This run uses the ASAP7 PDK with modified .lib files. The gates' delay, capacitance and power values were changed, so the results differ from those of the original ASAP7. The other PDK files (.lef, .gds, wire RC) are unchanged.

--- src/rtl/b3_pkg.sv ---
// Shared base-3 digit definitions: digit type, digit constants and per-digit helpers.
package b3_pkg;

  typedef logic [1:0] b3_digit_t;

  localparam b3_digit_t B3_ZERO = 2'b00;
  localparam b3_digit_t B3_ONE  = 2'b01;
  localparam b3_digit_t B3_TWO  = 2'b10;

  // Code 11 is not a legal digit; fold it onto the largest legal value.
  function automatic b3_digit_t b3_clamp(input b3_digit_t x);
    return (x == 2'b11) ? B3_TWO : x;
  endfunction

  function automatic b3_digit_t b3_dec(input b3_digit_t x);
    b3_digit_t r;
    case (x)
      B3_TWO:  r = B3_ONE;
      B3_ONE:  r = B3_ZERO;
      default: r = B3_TWO;
    endcase
    return r;
  endfunction

endpackage

--- src/rtl/b3_down_digit.sv ---
// One base-3 down-counting digit with parallel load; bo passes the borrow on when at 00.
module b3_down_digit
  import b3_pkg::*;
(
  input  logic      clock,
  input  logic      reset_,
  input  logic      ld,
  input  b3_digit_t d,
  input  logic      bi,
  output b3_digit_t q,
  output logic      bo
);

  always_ff @(posedge clock or negedge reset_) begin
    if (!reset_)  q <= B3_ZERO;
    else if (ld)  q <= b3_clamp(d);
    else if (bi)  q <= b3_dec(q);
  end

  assign bo = bi & (q == B3_ZERO);

endmodule

--- src/rtl/b3_down_counter.sv ---
// N_DIGITS-digit base-3 down counter with load, borrow-in ei and borrow-out eu.
// Optional B3_DOWN_COUNTER_SATURATE_EN: decrement at zero holds instead of wrapping.
module b3_down_counter
  import b3_pkg::*;
#(
  parameter int N_DIGITS = 2
) (
  input  logic                  clock,
  input  logic                  reset_,
  input  logic                  ei,
  input  logic                  ld,
  input  logic [2*N_DIGITS-1:0] d,
  output logic [2*N_DIGITS-1:0] q,
  output logic                  eu,
  output logic                  zero
);

  logic [N_DIGITS:0] borrow;

  assign zero = (q == '0);

`ifdef B3_DOWN_COUNTER_SATURATE_EN
  assign borrow[0] = ei & ~zero;
`else
  assign borrow[0] = ei;
`endif

  genvar g;
  generate
    for (g = 0; g < N_DIGITS; g++) begin : g_digit
      b3_down_digit u_digit (
        .clock  (clock),
        .reset_ (reset_),
        .ld     (ld),
        .d      (d[2*g +: 2]),
        .bi     (borrow[g]),
        .q      (q[2*g +: 2]),
        .bo     (borrow[g+1])
      );
    end
  endgenerate

  // A gated (saturating) chain never borrows out at zero, so ei&zero keeps eu alive for upper stages.
  assign eu = (borrow[N_DIGITS] | (ei & zero)) & ~ld;

endmodule

--- config.mk ---
export PLATFORM = asap7
export DESIGN_NAME = b3_down_counter
export DESIGN_NICKNAME = d
export VERILOG_FILES = /design/src/rtl/b3_pkg.sv /design/src/rtl/b3_down_digit.sv /design/src/rtl/b3_down_counter.sv
export SDC_FILE = /design/constraint.sdc
export NUM_CORES = 1
export LEC_CHECK = 0
export ABC_AREA = 0
export BUFFER_PORTS_ARGS = -buffer_cell BUFx2_ASAP7_75t_R
export CAP_MARGIN = 20
export CELL_PAD_IN_SITES_DETAIL_PLACEMENT = 1
export CELL_PAD_IN_SITES_GLOBAL_PLACEMENT = 1
export CORE_AREA = 1.2 1.2 5.3 5.5
export CORNER = WC
export DETAILED_ROUTE_END_ITERATION = 8
export DIE_AREA = 0 0 6.5 6.7
export PLACE_DENSITY_LB_ADDON = 0.05
export SLEW_MARGIN = 15
export SYNTH_ARGS = -nofsm -noshare
export SYNTH_HDL_FRONTEND = slang
export SYNTH_SLANG_ARGS = --single-unit
export WC_NLDM_LIB_FILES = /design/modified/asap7sc7p5t_AO_RVT_SS_nldm_211120.lib /design/modified/asap7sc7p5t_INVBUF_RVT_SS_nldm_220122.lib /design/modified/asap7sc7p5t_OA_RVT_SS_nldm_211120.lib /design/modified/asap7sc7p5t_SIMPLE_RVT_SS_nldm_211120.lib /design/modified/asap7sc7p5t_SEQ_RVT_SS_nldm_220123.lib
--- constraint.sdc ---
# times in ps, capacitances in fF
create_clock -name clock -period 360 [get_ports clock]
set_input_delay 72 -clock clock [delete_from_list [all_inputs] [get_ports clock]]
set_output_delay 72 -clock clock [all_outputs]
set_load 1 [all_outputs]
--- asap7_excerpts/config.mk ---
# Some lines of asap7/config.mk
# The design's config.mk overrides what is set with ?=.
export DONT_USE_CELLS          = *x1p*_ASAP7* *xp*_ASAP7*
export DONT_USE_CELLS          += SDF* ICG*
export MIN_ROUTING_LAYER       ?= M2
export MIN_CLK_ROUTING_LAYER   ?= M4
export MAX_ROUTING_LAYER       ?= M7
--- asap7_excerpts/tech.lef ---
# Some lines of asap7/lef/asap7_tech_1x_201209.lef
LAYER M1
  TYPE ROUTING ;
  DIRECTION VERTICAL ;
  PITCH 0.036 ;
  WIDTH 0.018 ;
END M1
LAYER M2
  TYPE ROUTING ;
  DIRECTION HORIZONTAL ;
  WIDTH 0.018 ;
  PITCH 0.045 0.036 ;
END M2
LAYER M3
  TYPE ROUTING ;
  DIRECTION VERTICAL ;
  PITCH 0.036 ;
  WIDTH 0.018 ;
END M3
LAYER M4
  TYPE ROUTING ;
  DIRECTION HORIZONTAL ;
  PITCH 0.048 ;
  WIDTH 0.024 ;
END M4
LAYER M5
  TYPE ROUTING ;
  DIRECTION VERTICAL ;
  PITCH 0.048 ;
  WIDTH 0.024 ;
END M5
LAYER M6
  TYPE ROUTING ;
  DIRECTION HORIZONTAL ;
  PITCH 0.064 ;
  WIDTH 0.032 ;
END M6
LAYER M7
  TYPE ROUTING ;
  DIRECTION VERTICAL ;
  PITCH 0.064 ;
  WIDTH 0.032 ;
  TYPE ROUTING ;
  DIRECTION VERTICAL ;
END M7
# Some lines of asap7/lef/asap7sc7p5t_28_R_1x_220121a.lef
SITE asap7sc7p5t
  CLASS CORE ;
  SIZE 0.054 BY 0.270 ;
END asap7sc7p5t
--- asap7_excerpts/setRC.tcl ---
# Some lines of asap7/setRC.tcl
# kohm/um and fF/um, for estimates until the routed wires are extracted.
set_layer_rc -layer M2 -resistance 4.62311E-02 -capacitance 1.84542E-01
set_layer_rc -layer M3 -resistance 3.63251E-02 -capacitance 1.53955E-01
set_layer_rc -layer M4 -resistance 2.03083E-02 -capacitance 1.89434E-01
set_layer_rc -layer M5 -resistance 1.93005E-02 -capacitance 1.71593E-01
set_layer_rc -layer M6 -resistance 1.18619E-02 -capacitance 1.76146E-01
set_layer_rc -layer M7 -resistance 1.25311E-02 -capacitance 1.47030E-01
set_wire_rc -signal -resistance 3.23151E-02 -capacitance 1.73323E-01
set_wire_rc -clock -resistance 5.13971E-02 -capacitance 1.44549E-01
--- asap7_excerpts/modified/cells.lib ---
/* Modified .lib (not the original ASAP7 values) */
/* Excerpt of the modified library that the flow read. Cells: for some kinds of gate, the type with
   the most instances after synthesis of run 1. Some cells of the worst setup path after synthesis
   of run 1 are included. Some of that path's arcs have their delay table, with only the index
   points near the path's slews and loads. Of an arc's conditions, only those that set its delay on
   the path are kept. The other tables are samples, cut to their first index points. All files have
   the units and conditions of the first. Everything else is left out. */
/* /design/modified/asap7sc7p5t_AO_RVT_SS_nldm_211120.lib (modified) */
library (asap7sc7p5t_AO_RVT_SS_nldm_211120) {
  delay_model : table_lookup;
  capacitive_load_unit (1,ff);
  leakage_power_unit : "1pW";
  time_unit : "1ps";
  voltage_unit : "1V";
  nom_voltage : 0.63;
  lu_table_template (delay_template_7x7_x1) {
    variable_1 : input_net_transition;
    variable_2 : total_output_net_capacitance;
  }
  power_lut_template (power_template_7x7_x1) {
    variable_1 : input_transition_time;
    variable_2 : total_output_net_capacitance;
  }
  cell (AO21x1_ASAP7_75t_R) {
    area : 0.08748;
    leakage_power () {
      value : 2138.06;
    }
    pin (Y) {
      direction : output;
      function : "(A1 * A2) + (B)";
      internal_power () {
        related_pin : "B";
        when : "(!A1 * !A2)";
        rise_power (power_template_7x7_x1) {
          index_1 ("5, 10");
          index_2 ("0.72, 1.44, 2.88");
          values ( \
            "0.0610999, 0.0631042, 0.064636", \
            "0.05933, 0.0614119, 0.0630885" \
          );
        }
      }
    }
    pin (A1) {
      direction : input;
      capacitance : 0.555666;
      rise_capacitance : 0.555666;
      fall_capacitance : 0.547625;
    }
    pin (A2) {
      direction : input;
      capacitance : 0.570512;
      rise_capacitance : 0.570255;
      fall_capacitance : 0.570512;
    }
    pin (B) {
      direction : input;
      capacitance : 0.571472;
      rise_capacitance : 0.567368;
      fall_capacitance : 0.571472;
    }
  }
  cell (AO21x2_ASAP7_75t_R) {
    area : 0.10206;
    pin (Y) {
      direction : output;
      function : "(A1 * A2) + (B)";
      timing () {
        related_pin : "A2";
        timing_sense : positive_unate;
        timing_type : combinational;
        cell_rise (delay_template_7x7_x1) {
          index_1 ("40, 80, 160");
          index_2 ("1.44, 2.88");
          values ( \
            "56.2002, 64.1218", \
            "69.6569, 77.8436", \
            "88.4114, 96.5839" \
          );
        }
      }
    }
    pin (A1) {
      direction : input;
      capacitance : 0.556149;
      rise_capacitance : 0.556149;
      fall_capacitance : 0.548666;
    }
    pin (A2) {
      direction : input;
      capacitance : 0.572061;
      rise_capacitance : 0.572061;
      fall_capacitance : 0.571949;
    }
    pin (B) {
      direction : input;
      capacitance : 0.572711;
      rise_capacitance : 0.568657;
      fall_capacitance : 0.572711;
    }
  }
}
/* /design/modified/asap7sc7p5t_INVBUF_RVT_SS_nldm_220122.lib (modified) */
library (asap7sc7p5t_INVBUF_RVT_SS_nldm_211120) {
  lu_table_template (delay_template_7x7_x1) {
    variable_1 : input_net_transition;
    variable_2 : total_output_net_capacitance;
  }
  cell (INVx1_ASAP7_75t_R) {
    area : 0.04374;
    leakage_power () {
      value : 714.23;
    }
    pin (Y) {
      direction : output;
      function : "!A";
      timing () {
        related_pin : "A";
        timing_sense : negative_unate;
        timing_type : combinational;
        cell_rise (delay_template_7x7_x1) {
          index_1 ("5, 10, 20");
          index_2 ("0.72, 1.44, 2.88");
          values ( \
            "13.9104, 20.4726, 33.4302", \
            "16.3877, 22.9951, 35.9675", \
            "21.294, 28.0403, 41.0418" \
          );
        }
      }
    }
    pin (A) {
      direction : input;
      capacitance : 0.509314;
      rise_capacitance : 0.509314;
      fall_capacitance : 0.508739;
    }
  }
}
/* /design/modified/asap7sc7p5t_OA_RVT_SS_nldm_211120.lib (modified) */
library (asap7sc7p5t_OA_RVT_SS_nldm_211120) {
  lu_table_template (delay_template_7x7_x1) {
    variable_1 : input_net_transition;
    variable_2 : total_output_net_capacitance;
  }
  cell (OA31x2_ASAP7_75t_R) {
    area : 0.2187;
    leakage_power () {
      value : 3374.52;
    }
    pin (Y) {
      direction : output;
      function : "(A1 * B1) + (A2 * B1) + (A3 * B1)";
      timing () {
        related_pin : "A1";
        timing_sense : positive_unate;
        timing_type : combinational;
        cell_rise (delay_template_7x7_x1) {
          index_1 ("5, 10");
          index_2 ("1.44, 2.88");
          values ( \
            "50.6346, 58.7429", \
            "52.4896, 60.623" \
          );
        }
      }
    }
    pin (A1) {
      direction : input;
      capacitance : 0.853996;
      rise_capacitance : 0.843647;
      fall_capacitance : 0.853996;
    }
    pin (A2) {
      direction : input;
      capacitance : 0.858425;
      rise_capacitance : 0.850475;
      fall_capacitance : 0.858425;
    }
    pin (A3) {
      direction : input;
      capacitance : 1.04425;
      rise_capacitance : 1.04425;
      fall_capacitance : 1.04099;
    }
    pin (B1) {
      direction : input;
      capacitance : 0.484804;
      rise_capacitance : 0.484804;
      fall_capacitance : 0.478875;
    }
  }
}
/* /design/modified/asap7sc7p5t_SIMPLE_RVT_SS_nldm_211120.lib (modified) */
library (asap7sc7p5t_SIMPLE_RVT_SS_nldm_211120) {
  lu_table_template (delay_template_7x7_x1) {
    variable_1 : input_net_transition;
    variable_2 : total_output_net_capacitance;
  }
  power_lut_template (power_template_7x7_x1) {
    variable_1 : input_transition_time;
    variable_2 : total_output_net_capacitance;
  }
  cell (AND2x2_ASAP7_75t_R) {
    area : 0.08748;
    leakage_power () {
      value : 4042.64;
    }
    pin (Y) {
      direction : output;
      function : "(A * B)";
      internal_power () {
        related_pin : "B";
        rise_power (power_template_7x7_x1) {
          index_1 ("5, 10");
          index_2 ("1.44, 2.88");
          values ( \
            "0.101359, 0.105776", \
            "0.10012, 0.104243" \
          );
        }
      }
    }
    pin (A) {
      direction : input;
      capacitance : 0.393796;
      rise_capacitance : 0.393796;
      fall_capacitance : 0.384696;
    }
    pin (B) {
      direction : input;
      capacitance : 0.431541;
      rise_capacitance : 0.431101;
      fall_capacitance : 0.431541;
    }
  }
  cell (AND4x2_ASAP7_75t_R) {
    area : 0.11664;
    pin (Y) {
      direction : output;
      function : "(A * B * C * D)";
      timing () {
        related_pin : "A";
        timing_sense : positive_unate;
        timing_type : combinational;
        cell_rise (delay_template_7x7_x1) {
          index_1 ("80, 160, 320");
          index_2 ("1.44, 2.88, 5.76");
          values ( \
            "72.6506, 80.4982, 93.2879", \
            "90.556, 98.6876, 111.703", \
            "117.131, 125.705, 139.122" \
          );
        }
      }
    }
    pin (A) {
      direction : input;
      capacitance : 0.485688;
      rise_capacitance : 0.485328;
      fall_capacitance : 0.485688;
    }
    pin (B) {
      direction : input;
      capacitance : 0.448928;
      rise_capacitance : 0.448928;
      fall_capacitance : 0.440536;
    }
    pin (C) {
      direction : input;
      capacitance : 0.445734;
      rise_capacitance : 0.445734;
      fall_capacitance : 0.436544;
    }
    pin (D) {
      direction : input;
      capacitance : 0.461286;
      rise_capacitance : 0.461286;
      fall_capacitance : 0.451052;
    }
  }
  cell (NOR2x1_ASAP7_75t_R) {
    area : 0.08748;
    leakage_power () {
      value : 1460.73;
    }
    pin (Y) {
      direction : output;
      function : "(!A * !B)";
      timing () {
        related_pin : "A";
        timing_sense : negative_unate;
        timing_type : combinational;
        cell_rise (delay_template_7x7_x1) {
          index_1 ("5, 10");
          index_2 ("0.72, 1.44, 2.88");
          values ( \
            "22.1721, 29.5657, 44.1917", \
            "24.7671, 32.2156, 46.9017" \
          );
        }
      }
    }
    pin (A) {
      direction : input;
      capacitance : 1.02482;
      rise_capacitance : 0.99527;
      fall_capacitance : 1.02482;
    }
    pin (B) {
      direction : input;
      capacitance : 1.04166;
      rise_capacitance : 1.04166;
      fall_capacitance : 1.03978;
    }
  }
  cell (TIEHIx1_ASAP7_75t_R) {
    area : 0.04374;
    leakage_power () {
      value : 1.63635;
    }
    pin (H) {
      direction : output;
      function : "1";
    }
  }
  cell (XNOR2x1_ASAP7_75t_R) {
    area : 0.17496;
    leakage_power () {
      value : 5749.88;
    }
    pin (Y) {
      direction : output;
      function : "(A * B) + (!A * !B)";
      timing () {
        related_pin : "B";
        timing_sense : positive_unate;
        timing_type : combinational;
        when : "A";
        cell_rise (delay_template_7x7_x1) {
          index_1 ("20, 40");
          index_2 ("0.72, 1.44");
          values ( \
            "43.7479, 48.2249", \
            "50.3922, 54.8205" \
          );
        }
      }
    }
    pin (A) {
      direction : input;
      capacitance : 1.35131;
      rise_capacitance : 1.33972;
      fall_capacitance : 1.35131;
    }
    pin (B) {
      direction : input;
      capacitance : 1.35986;
      rise_capacitance : 1.35428;
      fall_capacitance : 1.35986;
    }
  }
}
/* /design/modified/asap7sc7p5t_SEQ_RVT_SS_nldm_220123.lib (modified) */
library (asap7sc7p5t_SEQ_RVT_SS_nldm_220123) {
  lu_table_template (delay_template_7x7) {
    variable_1 : input_net_transition;
    variable_2 : total_output_net_capacitance;
  }
  power_lut_template (passive_power_template_7x1) {
    variable_1 : input_transition_time;
  }
  cell (DFFASRHQNx1_ASAP7_75t_R) {
    area : 0.37908;
    leakage_power () {
      value : 4204.61;
    }
    pin (QN) {
      direction : output;
      function : "IQN";
      timing () {
        related_pin : "CLK";
        timing_sense : non_unate;
        timing_type : rising_edge;
        cell_rise (delay_template_7x7) {
          index_1 ("5, 10");
          index_2 ("2.88, 5.76");
          values ( \
            "156.209, 192.136", \
            "159.192, 195.118" \
          );
        }
      }
    }
    pin (CLK) {
      direction : input;
      capacitance : 0.438322;
      rise_capacitance : 0.438322;
      fall_capacitance : 0.43773;
      internal_power () {
        when : "(!D * !RESETN * !SETN * !QN)";
        rise_power (passive_power_template_7x1) {
          index_1 ("5, 10");
          values ( \
            "0.184673, 0.183306" \
          );
        }
      }
    }
    pin (D) {
      direction : input;
      capacitance : 0.533089;
      rise_capacitance : 0.533089;
      fall_capacitance : 0.52691;
    }
    pin (RESETN) {
      direction : input;
      capacitance : 0.711065;
      rise_capacitance : 0.711065;
      fall_capacitance : 0.708077;
    }
    pin (SETN) {
      direction : input;
      capacitance : 1.03667;
      rise_capacitance : 1.03667;
      fall_capacitance : 1.03616;
    }
    ff (IQN,IQNN) {
      clear : "!SETN";
      clocked_on : "CLK";
      next_state : "!D";
      preset : "!RESETN";
    }
  }
}
(results with the modified .lib)
The excerpt's cells in the synthesized netlist of run 1:

Instances and area
* INVx1: number 7, area of all instances 0.306 um^2
* DFFASRHQNx1: number 4, area of all instances 1.516 um^2
* AND2x2: number 4, area of all instances 0.350 um^2
* AO21x1: number 4, area of all instances 0.350 um^2
* AND4x2: number 2, area of all instances 0.233 um^2
* NOR2x1: number 2, area of all instances 0.175 um^2
* OA31x2: number 1, area of all instances 0.219 um^2
* XNOR2x1: number 1, area of all instances 0.175 um^2
* AO21x2: number 1, area of all instances 0.102 um^2
* TIEHIx1: number 1, area of all instances 0.044 um^2
* other types (2): number 4, area of all instances 0.423 um^2
* all cells: number 31, area of all instances 3.893 um^2

Worst setup path after synthesis of run 1, arc by arc:

Ideal clock, no wire load.

* kind: register to register
* clock arrival at the launching flip-flop: 0.0 ps

Arcs
* DFFASRHQNx1: pins CLK->QN, transitions rise->rise, slew at the input 0.0 ps, fanout 6, load 3.35 fF, arc delay 159.1 ps, output arrival 159.1 ps
* AND4x2: pins A->Y, transitions rise->rise, slew at the input 110.3 ps, fanout 3, load 2.23 fF, arc delay 83.8 ps, output arrival 242.9 ps
* XNOR2x1: pins B->Y, transitions rise->rise, slew at the input 36.2 ps, fanout 1, load 0.57 fF, arc delay 48.2 ps, output arrival 291.1 ps
* AO21x2: pins A2->Y, transitions rise->rise, slew at the input 54.4 ps, fanout 1, load 0.53 fF, arc delay 56.0 ps, output arrival 347.1 ps

* arrival: 347.1 ps
* data required time: 302.3 ps
* setup slack: -44.8 ps

(results with the modified .lib)
==> results of run 1 <==
## metal layers
| layer | vias up | track usage, % | share of wire, % | wire [um] |
|---|---|---|---|---|
| M7 | - | 0 | 0 | 0 |
| M6 | 0 | 0 | 0 | 0 |
| M1 | 154 | - | - | - |
| M5 | 0 | 3.50 | 8.2 | 8 |
| M2 | 184 | 5.74 | 36 | 35 |
| M3 | 17 | 6.40 | 47 | 46 |
| M4 | 8 | 1.36 | 6.2 | 6 |
## cells in the mapped netlist, drive strengths merged
cell / number
INV: 7
XNOR2: 2
DFFASRHQN: 4
NOR2: 2
AND4: 2
TIEHI: 1
AO21: 5
OA31: 1
AND2: 4
AND3: 3
## cells by family after synthesis
kind of cell,Yosys count,synth area share (%)
AO/OA/AOI/OAI,6,17.2
XOR/XNOR,2,8.61
flip-flops,4,39.0
AND/OR/NAND/NOR,11,26.2
buffers and inverters,7,7.87
other,1,1.12
## power by group through the flow
stage	Clock (uW)	Combinational (uW)	Sequential, uW
2_1_floorplan	0	6.30	10.3
3_3_place_gp	0	9.35	10.5
3_5_place_dp	0	9.43	10.5
4_1_cts	7.61	12.3	9.84
5_1_grt	8.73	13.9	10.0
6_report	7.52	12.8	9.86
## timing repair
action	in CTS	in global routing
pin swaps	2	1
gates resized for setup	8	1
hold buffers	1	1
setup buffers	6	2
endpoints found under the hold margin	4	4
setup endpoints to repair	10	10
## cell type report
class | instances | area (sq um)
Multi-Input combinational cell | 19 | 2.03
Inverter | 7 | 0.350
Clock buffer | 3 | 0.219
Tie cell | 4 | 0.175
Timing Repair Buffer | 24 | 1.87
Sequential cell | 4 | 1.52
Tap cell | 30 | 0.875
Fill cell | 122 | 9.37
## stage by stage
step	instances	setup slack, ps
floorplan	34	-32.7
detailed placement	78	-49.5
finish	91	-124
CTS	88	-130
global route	91	-142
global placement	78	-47.0
## path summary, 6_finish.rpt
check	cells after the start	startpoint	to	slack, ps
setup / recovery	3	g_digit[0].u_digit.q[0]	eu	-124
hold / removal	3	reset_	g_digit[0].u_digit.q[1]	46
setup reg to reg	4	g_digit[0].u_digit.q[0]	g_digit[0].u_digit.q[1]	-89
hold reg to reg	3	g_digit[1].u_digit.q[1]	g_digit[1].u_digit.q[0]	248
max in group asynchronous	3	reset_	g_digit[1].u_digit.q[1]	285
min in group clock	3	d[0]	g_digit[0].u_digit.q[0]	48
## worst min-delay path, delay by kind of cell
family	cells	cell delay, ps
buf+inv	3	128
==> flow_metrics.py, run 1 <==
metrics = {
    "yosys": {
        "syn_avg_cell_area_sq_um": 0.126,
        "ys_seq_elements": 4,
        "synth.distinct_cells": 12,
        "ys_top_cells_by_area": "DFFASRHQNx1, AND2x2, AO21x1",
        "synth_warnings": 1,
        "synthesis.area_sq_um": 3.89,
        "yosysTopAreaCell": "DFFASRHQNx1",
        "yosysSeqAreaShare_pct": 39.0,
        "synth_top_area_share_pct": 39.0,
        "syn_inst": 31,
    },
    "worst_setup_path": {
        "endpoint_kind": "output port",
        "cp-start-kind": "flip-flop",
        "crit_slowest_cell": "DFFASRHQNx1",
        "crit_arrival_ps": 412,
        "crit_family": "flip-flops",
        "critPathMaxStageDelay_ps": 161,
        "crit_chain": "AND4x2 > AND3x1 > BUFx3",
        "cp.required_ps": 288,
        "cp_num_buf_inv": 1,
        "crit_fanout": 4,
        "path_class": "flip-flop to output port",
    },
    "cells_and_area": {
        "antenna_cells": 0,
        "final_util_pct": 42.8,
        "top_regs": "g_digit.u_digit.q x4",
        "syn2layout_area_growth_pct": 80.5,
        "final_area_sq_um": 7.03,
        "layout.nets": 71,
        "largest_reg_flops": 4,
        "layout_common_cells": "BUFx2, BUFx3, INVx1",
        "drive_above_1_share_pct": 62.3,
        "final_common_cell": "BUFx2",
        "top_register": "g_digit.u_digit.q",
    },
    "timing": {
        "rsz0062_at_grt": "true",
        "fmax_mhz": 2070,
        "period_minus_slack_ps": 484,
        "clock_skew_ps": 4.57,
        "slew_viol_final": 0,
        "finalSetupViolCount": 10,
        "slew_headroom_pct": 69.0,
        "tightest_slew_ps": 99.2,
        "fin_setup_tns_ps": -884,
        "min_period_over_period_pct": 134,
        "final_hold_viol_count": 0,
        "hold_ws_ps": 46.3,
        "layout_setup_ws_ps": -124,
    },
    "clock_network": {
        "htreeDepth": 1,
        "cts_made_buffers": 3,
        "clkLatencyLatePin_ps": 89,
        "clockRootBuffer": "BUFx2",
        "clkTransAtPathRegs_ps": 24,
        "cts.sinks": 4,
        "clock_path_buffers": 2,
        "cts_tree": "built",
    },
    "drt": {
        "wl_per_cell_um": 1.07,
        "drtIter0Drc": 6,
        "vias_per_cell": 3.99,
        "drc": 0,
        "drtAntennaViolNets": 0,
        "first_pass_iters": 2,
        "vias": 363,
        "wl_um": 97,
    },
    "place": {
        "dpl-instance-area_sq_um": 5.92,
        "gp_congestion": 0.449,
        "io_buffers": 13,
        "dp_hpwl_um": 77.6,
    },
    "min_path": {
        "hold_path_class": "input pin to asynchronous set/reset pin",
    },
    "power_and_ir_drop": {
        "switchingPower_uw": 11.7,
        "p_leak_uw": 0.124,
        "totalPowerFinal_uw": 30.2,
        "p_int_uw": 18.4,
        "powerDensity_nw_per_um2": 4300,
        "p_seq_share_pct": 32.7,
        "pwr-share-comb_pct": 42.4,
        "clockPowerShare_pct": 24.9,
        "switching_share_pct": 38.7,
        "irDropWorstVdd_mv": 0.779,
    },
    "global_routing": {
        "grt_start_max_net_pins": 6,
        "grt_overflow_total": 0,
        "grt_pass1_wl_um": 167,
        "grtUsageTotal_pct": 3.40,
        "grt_pass1_vias": 390,
    },
    "run": {
        "cap_violations": 0,
    },
    "die": {
        "die_h_um": 6.70,
        "core-area_sq_um": 16.4,
        "num_rows": 15,
        "start_util_pct": 23.7,
        "die_area_sq_um": 43.6,
        "pin_count": 14,
        "die_w_um": 6.50,
    },
    "status": {
        "status": "finished with violations",
        "violations": "setup timing",
    },
}
No activity file was read; power rests on OpenSTA's default activity.
==> inputs of run 2 (changes only) <==
ABC_AREA = 1   (was 0)
GPL_ROUTABILITY_DRIVEN = 0   (was default)
clock period = 410 ps   (was 360 ps; I/O delays follow)
(results with the modified .lib)
==> flow_metrics.py, run 2 <==
metrics = {
    "drt": {
        "drtAntennaViolNets": 0,
        "wl_per_cell_um": 1.10,
        "vias_per_cell": 4.41,
        "wl_um": 106,
        "drtIter0Drc": 2,
        "drc": 0,
        "vias": 423,
        "first_pass_iters": 2,
    },
    "power_and_ir_drop": {
        "p_int_uw": 18.6,
        "p_seq_share_pct": 28.5,
        "p_leak_uw": 0.156,
        "irDropWorstVdd_mv": 0.667,
        "switching_share_pct": 43.2,
        "powerDensity_nw_per_um2": 4050,
        "pwr-share-comb_pct": 51.3,
        "clockPowerShare_pct": 20.2,
        "switchingPower_uw": 14.3,
    },
    "timing": {
        "layout_setup_ws_ps": -83.6,
        "tightest_slew_ps": 112,
        "slew_viol_final": 0,
        "fmax_mhz": 2030,
        "clock_skew_ps": 4.68,
        "final_hold_viol_count": 0,
        "finalSetupViolCount": 10,
        "rsz0062_at_grt": "true",
        "slew_headroom_pct": 64.8,
        "min_period_over_period_pct": 120,
        "fin_setup_tns_ps": -468,
        "period_minus_slack_ps": 494,
    },
    "cells_and_area": {
        "antenna_cells": 0,
        "layout_common_cells": "BUFx2, BUFx3, OAI21x1",
        "final_common_cell": "BUFx2",
        "largest_reg_flops": 4,
        "syn2layout_area_growth_pct": 71.5,
        "top_regs": "g_digit.u_digit.q x4",
        "multi_input_area_sq_um": 2.76,
        "n_fill_cell": 133,
        "layout.nets": 76,
        "regArea_sq_um": 1.52,
        "drive_above_1_share_pct": 62.1,
        "final_cells": 96,
        "final_area_sq_um": 8.15,
        "top_register": "g_digit.u_digit.q",
    },
    "yosys": {
        "syn_avg_cell_area_sq_um": 0.132,
        "synth.distinct_cells": 19,
        "synthesis.area_sq_um": 4.75,
        "synthTopCellsByCount": "OAI21x1, DFFASRHQNx1, NAND2x1, INVx2",
        "yosysSeqAreaShare_pct": 31.9,
        "synth_warnings": 1,
        "syn_inst": 36,
        "synth_most_common_cell": "OAI21x1",
        "synthArstFlopShare_pct": 100,
        "ys_seq_elements": 4,
        "yosysTopAreaCell": "DFFASRHQNx1",
        "ys.flop_type": "DFFASRHQNx1",
        "ys_top_cells_by_area": "DFFASRHQNx1, OAI21x1, NAND2x1",
        "synth_top_area_share_pct": 31.9,
    },
    "worst_setup_path": {
        "reg2reg_setup_slack_ps": -51,
        "crit_slowest_cell": "DFFASRHQNx1",
        "critPathMaxStageDelay_ps": 169,
        "endpoint_kind": "output port",
        "cp-start-kind": "flip-flop",
        "crit_chain": "AND2x4 > AND3x2 > AND2x4 > BUFx6f",
        "r2r_cells": 5,
        "cp_num_buf_inv": 1,
        "worst_path_most_repeated_cell": "AND2x4",
        "cp.required_ps": 328,
        "path_class": "flip-flop to output port",
        "crit_family": "flip-flops",
        "crit_arrival_ps": 412,
        "rr_endpoint": "g_digit[1].u_digit.q[1]",
        "crit_fanout": 3,
        "cp-startpoint": "g_digit[0].u_digit.q[0]",
        "reg2reg_from": "g_digit[0].u_digit.q[0]",
    },
    "place": {
        "place_ws_ps": -1.29,
        "dpl.cell_count": 84,
        "io_buffers": 13,
        "dp_hpwl_um": 84.4,
        "dpl-instance-area_sq_um": 6.78,
    },
    "clock_network": {
        "clockRootBuffer": "BUFx2",
        "htreeDepth": 1,
        "cts_tree": "built",
        "cts_made_buffers": 3,
        "cts.sinks": 4,
        "clkLatencyLatePin_ps": 90,
        "clkTransAtPathRegs_ps": 24,
        "clock_path_buffers": 2,
    },
    "die": {
        "die_h_um": 6.70,
        "num_rows": 15,
        "die_area_sq_um": 43.6,
        "pin_count": 14,
        "start_util_pct": 29.0,
        "die_w_um": 6.50,
        "core-area_sq_um": 16.4,
    },
    "global_routing": {
        "grt_start_max_net_pins": 6,
        "grt_overflow_total": 0,
        "grt_pass1_wl_um": 185,
        "grt_pass1_vias": 488,
        "grtUsageTotal_pct": 3.50,
    },
    "run": {
        "cap_violations": 0,
    },
    "status": {
        "violations": "setup timing",
        "status": "finished with violations",
    },
    "min_path": {
        "hold_path_class": "input pin to asynchronous set/reset pin",
    },
}
[run 2: worst max-delay path by stage]
| stage | depth (start not counted) | end | slack, ps |
|---|---|---|---|
| floorplan | 4 | eu | -13 |
| global placement | 3 | q[0] | 5 |
| detailed placement | 3 | q[0] | -1 |
| CTS | 4 | eu | -89 |
| global route | 4 | eu | -101 |
| finish | 4 | eu | -84 |
[run 2: area by class of cell]
| type | count | area share (%) |
|---|---|---|
| Clock buffer | 3 | 2.68 |
| Inverter | 6 | 4.83 |
| Multi-Input combinational cell | 24 | 33.8 |
| Sequential cell | 4 | 18.6 |
| Tap cell | 30 | 10.7 |
| Tie cell | 4 | 2.15 |
| Timing Repair Buffer | 25 | 27.2 |
[run 2: logic make-up after synthesis]
| logic type | count (synthesis) | share of synthesized area (%) |
|---|---|---|
| other cells | 1 | 0.920 |
| flops | 4 | 31.9 |
| simple gates | 16 | 36.5 |
| buf+inv | 7 | 10.4 |
| compound gates | 7 | 16.9 |
| xor+xnor | 1 | 3.37 |
[run 2: power groups by stage]
stage	sequential, uW	clock (uW)	combinational (uW)
5_1_grt	9.60	7.68	18.2
2_1_floorplan	9.98	0	8.90
6_report	9.40	6.69	17.0
4_1_cts	9.42	6.66	16.1
3_3_place_gp	9.71	0	12.4
3_5_place_dp	9.76	0	12.6
[run 2: routing by layer]
metal  GRT usage (%)  vias to the layer above  share of wire [%]  wire [um]
M1                 -                      169                  -          -
M2              5.48                      211                 28         30
M3              7.62                       28                 54         57
M4              1.26                       15                8.5          9
M5              2.88                        0                8.5          9
M6                 0                        0                  0          0
M7                 0                        -                  0          0
[run 2: what timing repair did]
| action | 4_1_cts | 5_1_grt |
|---|---|---|
| hold buffers | 1 | 0 |
| resized for setup | 13 | 6 |
| endpoints found under the setup margin | 6 | 10 |
| setup buffers | 8 | 1 |
| endpoints found under the hold margin | 4 | 0 |
| pin swaps | 2 | 3 |
[run 2: per-stage QoR]
| stage | hold slack [ps] | utilization, % | total power, uW |
|---|---|---|---|
| 2_1_floorplan | 36.5 | - | 18.9 |
| 3_3_place_gp | 70.4 | 41.3 | 22.1 |
| 3_5_place_dp | 70.7 | 41.3 | 22.4 |
| 4_1_cts | 13.6 | 48.4 | 32.2 |
| 5_1_grt | 5.91 | 49.7 | 35.4 |
| 6_report | 12.5 | 49.7 | 33.0 |
==> inputs of run 3 (changes only) <==
ABC_AREA = default   (was 1)
HOLD_SLACK_MARGIN = 2.0   (was default)
RECOVER_POWER = 50   (was default)
(results with the modified .lib)
==> flow_metrics.py, run 3 (synthesis results as in run 1) <==
metrics = {
    "clock_network": {
        "clockRootBuffer": "BUFx2",
        "clock_path_buffers": 2,
        "cts_tree": "built",
        "clkLatencyLatePin_ps": 88,
        "cts_made_buffers": 3,
        "htreeDepth": 1,
        "clkTransAtPathRegs_ps": 24,
        "cts.sinks": 4,
    },
    "drt": {
        "m3WireLength_um": 43,
        "wl_m4_um": 10,
        "vias_per_cell": 3.97,
        "wl_m2_um": 35,
        "wl_per_cell_um": 1.01,
        "wl_um": 92,
        "vias": 361,
        "drtIter0Drc": 1,
        "drc": 0,
        "first_pass_iters": 2,
        "drtAntennaViolNets": 0,
    },
    "cells_and_area": {
        "largest_reg_flops": 4,
        "antenna_cells": 0,
        "layout.nets": 71,
        "n_fill_cell": 122,
        "final_area_sq_um": 7.42,
        "final_common_cell": "BUFx2",
        "drive_above_1_share_pct": 67.2,
        "syn2layout_area_growth_pct": 90.6,
        "layout_common_cells": "BUFx2, BUFx3",
        "top_register": "g_digit.u_digit.q",
        "final_cells": 91,
        "top_regs": "g_digit.u_digit.q x4",
    },
    "worst_setup_path": {
        "cp-start-kind": "flip-flop",
        "reg2reg_setup_slack_ps": -49,
        "path_class": "flip-flop to output port",
        "endpoint_kind": "output port",
        "cp.required_ps": 328,
        "crit_arrival_ps": 425,
        "crit_fanout": 4,
    },
    "power_and_ir_drop": {
        "pwr-share-comb_pct": 46.0,
        "powerDensity_nw_per_um2": 3790,
        "totalPowerFinal_uw": 28.1,
        "switching_share_pct": 38.4,
        "switchingPower_uw": 10.8,
        "p_int_uw": 17.2,
        "clockPowerShare_pct": 23.3,
        "irDropWorstVdd_mv": 0.724,
        "p_seq_share_pct": 30.7,
        "p_leak_uw": 0.143,
    },
    "place": {
        "dpl.cell_count": 80,
        "dp_hpwl_um": 80.1,
        "io_buffers": 13,
        "dpl-instance-area_sq_um": 6.07,
    },
    "status": {
        "violations": "setup timing",
        "status": "finished with violations",
    },
    "min_path": {
        "hold_path_class": "input pin to asynchronous set/reset pin",
    },
    "die": {
        "start_util_pct": 23.7,
        "die_area_sq_um": 43.6,
        "die_h_um": 6.70,
        "pin_count": 14,
        "num_rows": 15,
        "die_w_um": 6.50,
        "core-area_sq_um": 16.4,
    },
    "timing": {
        "slew_viol_final": 0,
        "finalSetupViolCount": 9,
        "fin_setup_tns_ps": -538,
        "final_hold_viol_count": 0,
        "tightest_slew_ps": 95.6,
        "min_period_over_period_pct": 124,
        "period_minus_slack_ps": 507,
        "layout_setup_ws_ps": -97.4,
        "fmax_mhz": 1970,
        "slew_headroom_pct": 70.1,
        "rsz0062_at_grt": "true",
        "clock_skew_ps": 4.43,
    },
    "global_routing": {
        "grt_overflow_total": 0,
        "grt_start_max_net_pins": 6,
        "grt_pass1_vias": 394,
        "grt_pass1_wl_um": 168,
        "grtUsageTotal_pct": 3.25,
    },
    "run": {
        "cap_violations": 0,
    },
}
==> run 3: cell count changes in the layout (fill, tap and decap cells not counted), sizes merged, moves of 2 or more <==
cell | before | now
OAI21 | 5 | 0
NAND3 | 2 | 0
AO21 | 0 | 5
NAND2 | 4 | 0
AND4 | 0 | 2
==> run 3: layer usage <==
| metal | GRT usage [%] | vias up | share of wire (%) |
|---|---|---|---|
| M2 | 5.93 | 177 | 38 |
| M1 | - | 154 | - |
| M3 | 6.02 | 24 | 47 |
| M6 | 0 | 0 | 0 |
| M5 | 1.85 | 0 | 2.2 |
| M7 | 0 | - | 0 |
| M4 | 2.33 | 6 | 11 |
==> run 3: final timing paths <==
path,startpoint,to,cells past startpoint
min in group clock,d[0],g_digit[0].u_digit.q[0],3
max,g_digit[0].u_digit.q[0],zero,3
max reg2reg,g_digit[0].u_digit.q[0],g_digit[0].u_digit.q[0],5
max in group asynchronous,reset_,g_digit[1].u_digit.q[1],2
min reg2reg,g_digit[1].u_digit.q[1],g_digit[1].u_digit.q[0],3
min,reset_,g_digit[0].u_digit.q[0],2
==> run 3: timing repair <==
action,CTS,global route
hold buffers,1,0
gates resized for setup,13,8
endpoints found under the setup margin,8,9
hold endpoints to repair,4,0
pin swaps,4,3
setup buffers,5,2
==> run 3: power groups by stage <==
stage | combinational, uW | sequential, uW | clock [uW]
6_report | 12.9 | 8.63 | 6.54
5_1_grt | 14.0 | 8.78 | 7.11
3_5_place_dp | 9.00 | 9.00 | 0
3_3_place_gp | 8.87 | 8.96 | 0
2_1_floorplan | 5.54 | 9.02 | 0
4_1_cts | 11.1 | 8.71 | 6.67
==> run 3: area by class of cell <==
| type | instances | area, sq um | share of cell area [%] |
|---|---|---|---|
| Multi-Input combinational cell | 19 | 2.14 | 28.9 |
| Timing Repair Buffer | 24 | 2.13 | 28.7 |
| Sequential cell | 4 | 1.52 | 20.4 |
| Tap cell | 30 | 0.875 | 11.8 |
| Inverter | 7 | 0.365 | 4.91 |
| Clock buffer | 3 | 0.219 | 2.95 |
| Tie cell | 4 | 0.175 | 2.36 |
==> run 3: through the flow <==
stage	setup WS (ps)	hold WS [ps]	utilization [%]
floorplan	5.22	36.5	-
CTS	-98.0	13.7	42.1
finish	-97.4	14.4	45.2
detailed placement	-19.8	71.6	37.0
global placement	-10.4	71.7	37.0
global route	-113	12.7	45.2
==> run 3: critical path, cell delays in order (launching register included) <==
cell,delay (ps)
DFFASRHQNx1,163
BUFx3,73
AND4x2,58
BUFx6f,43
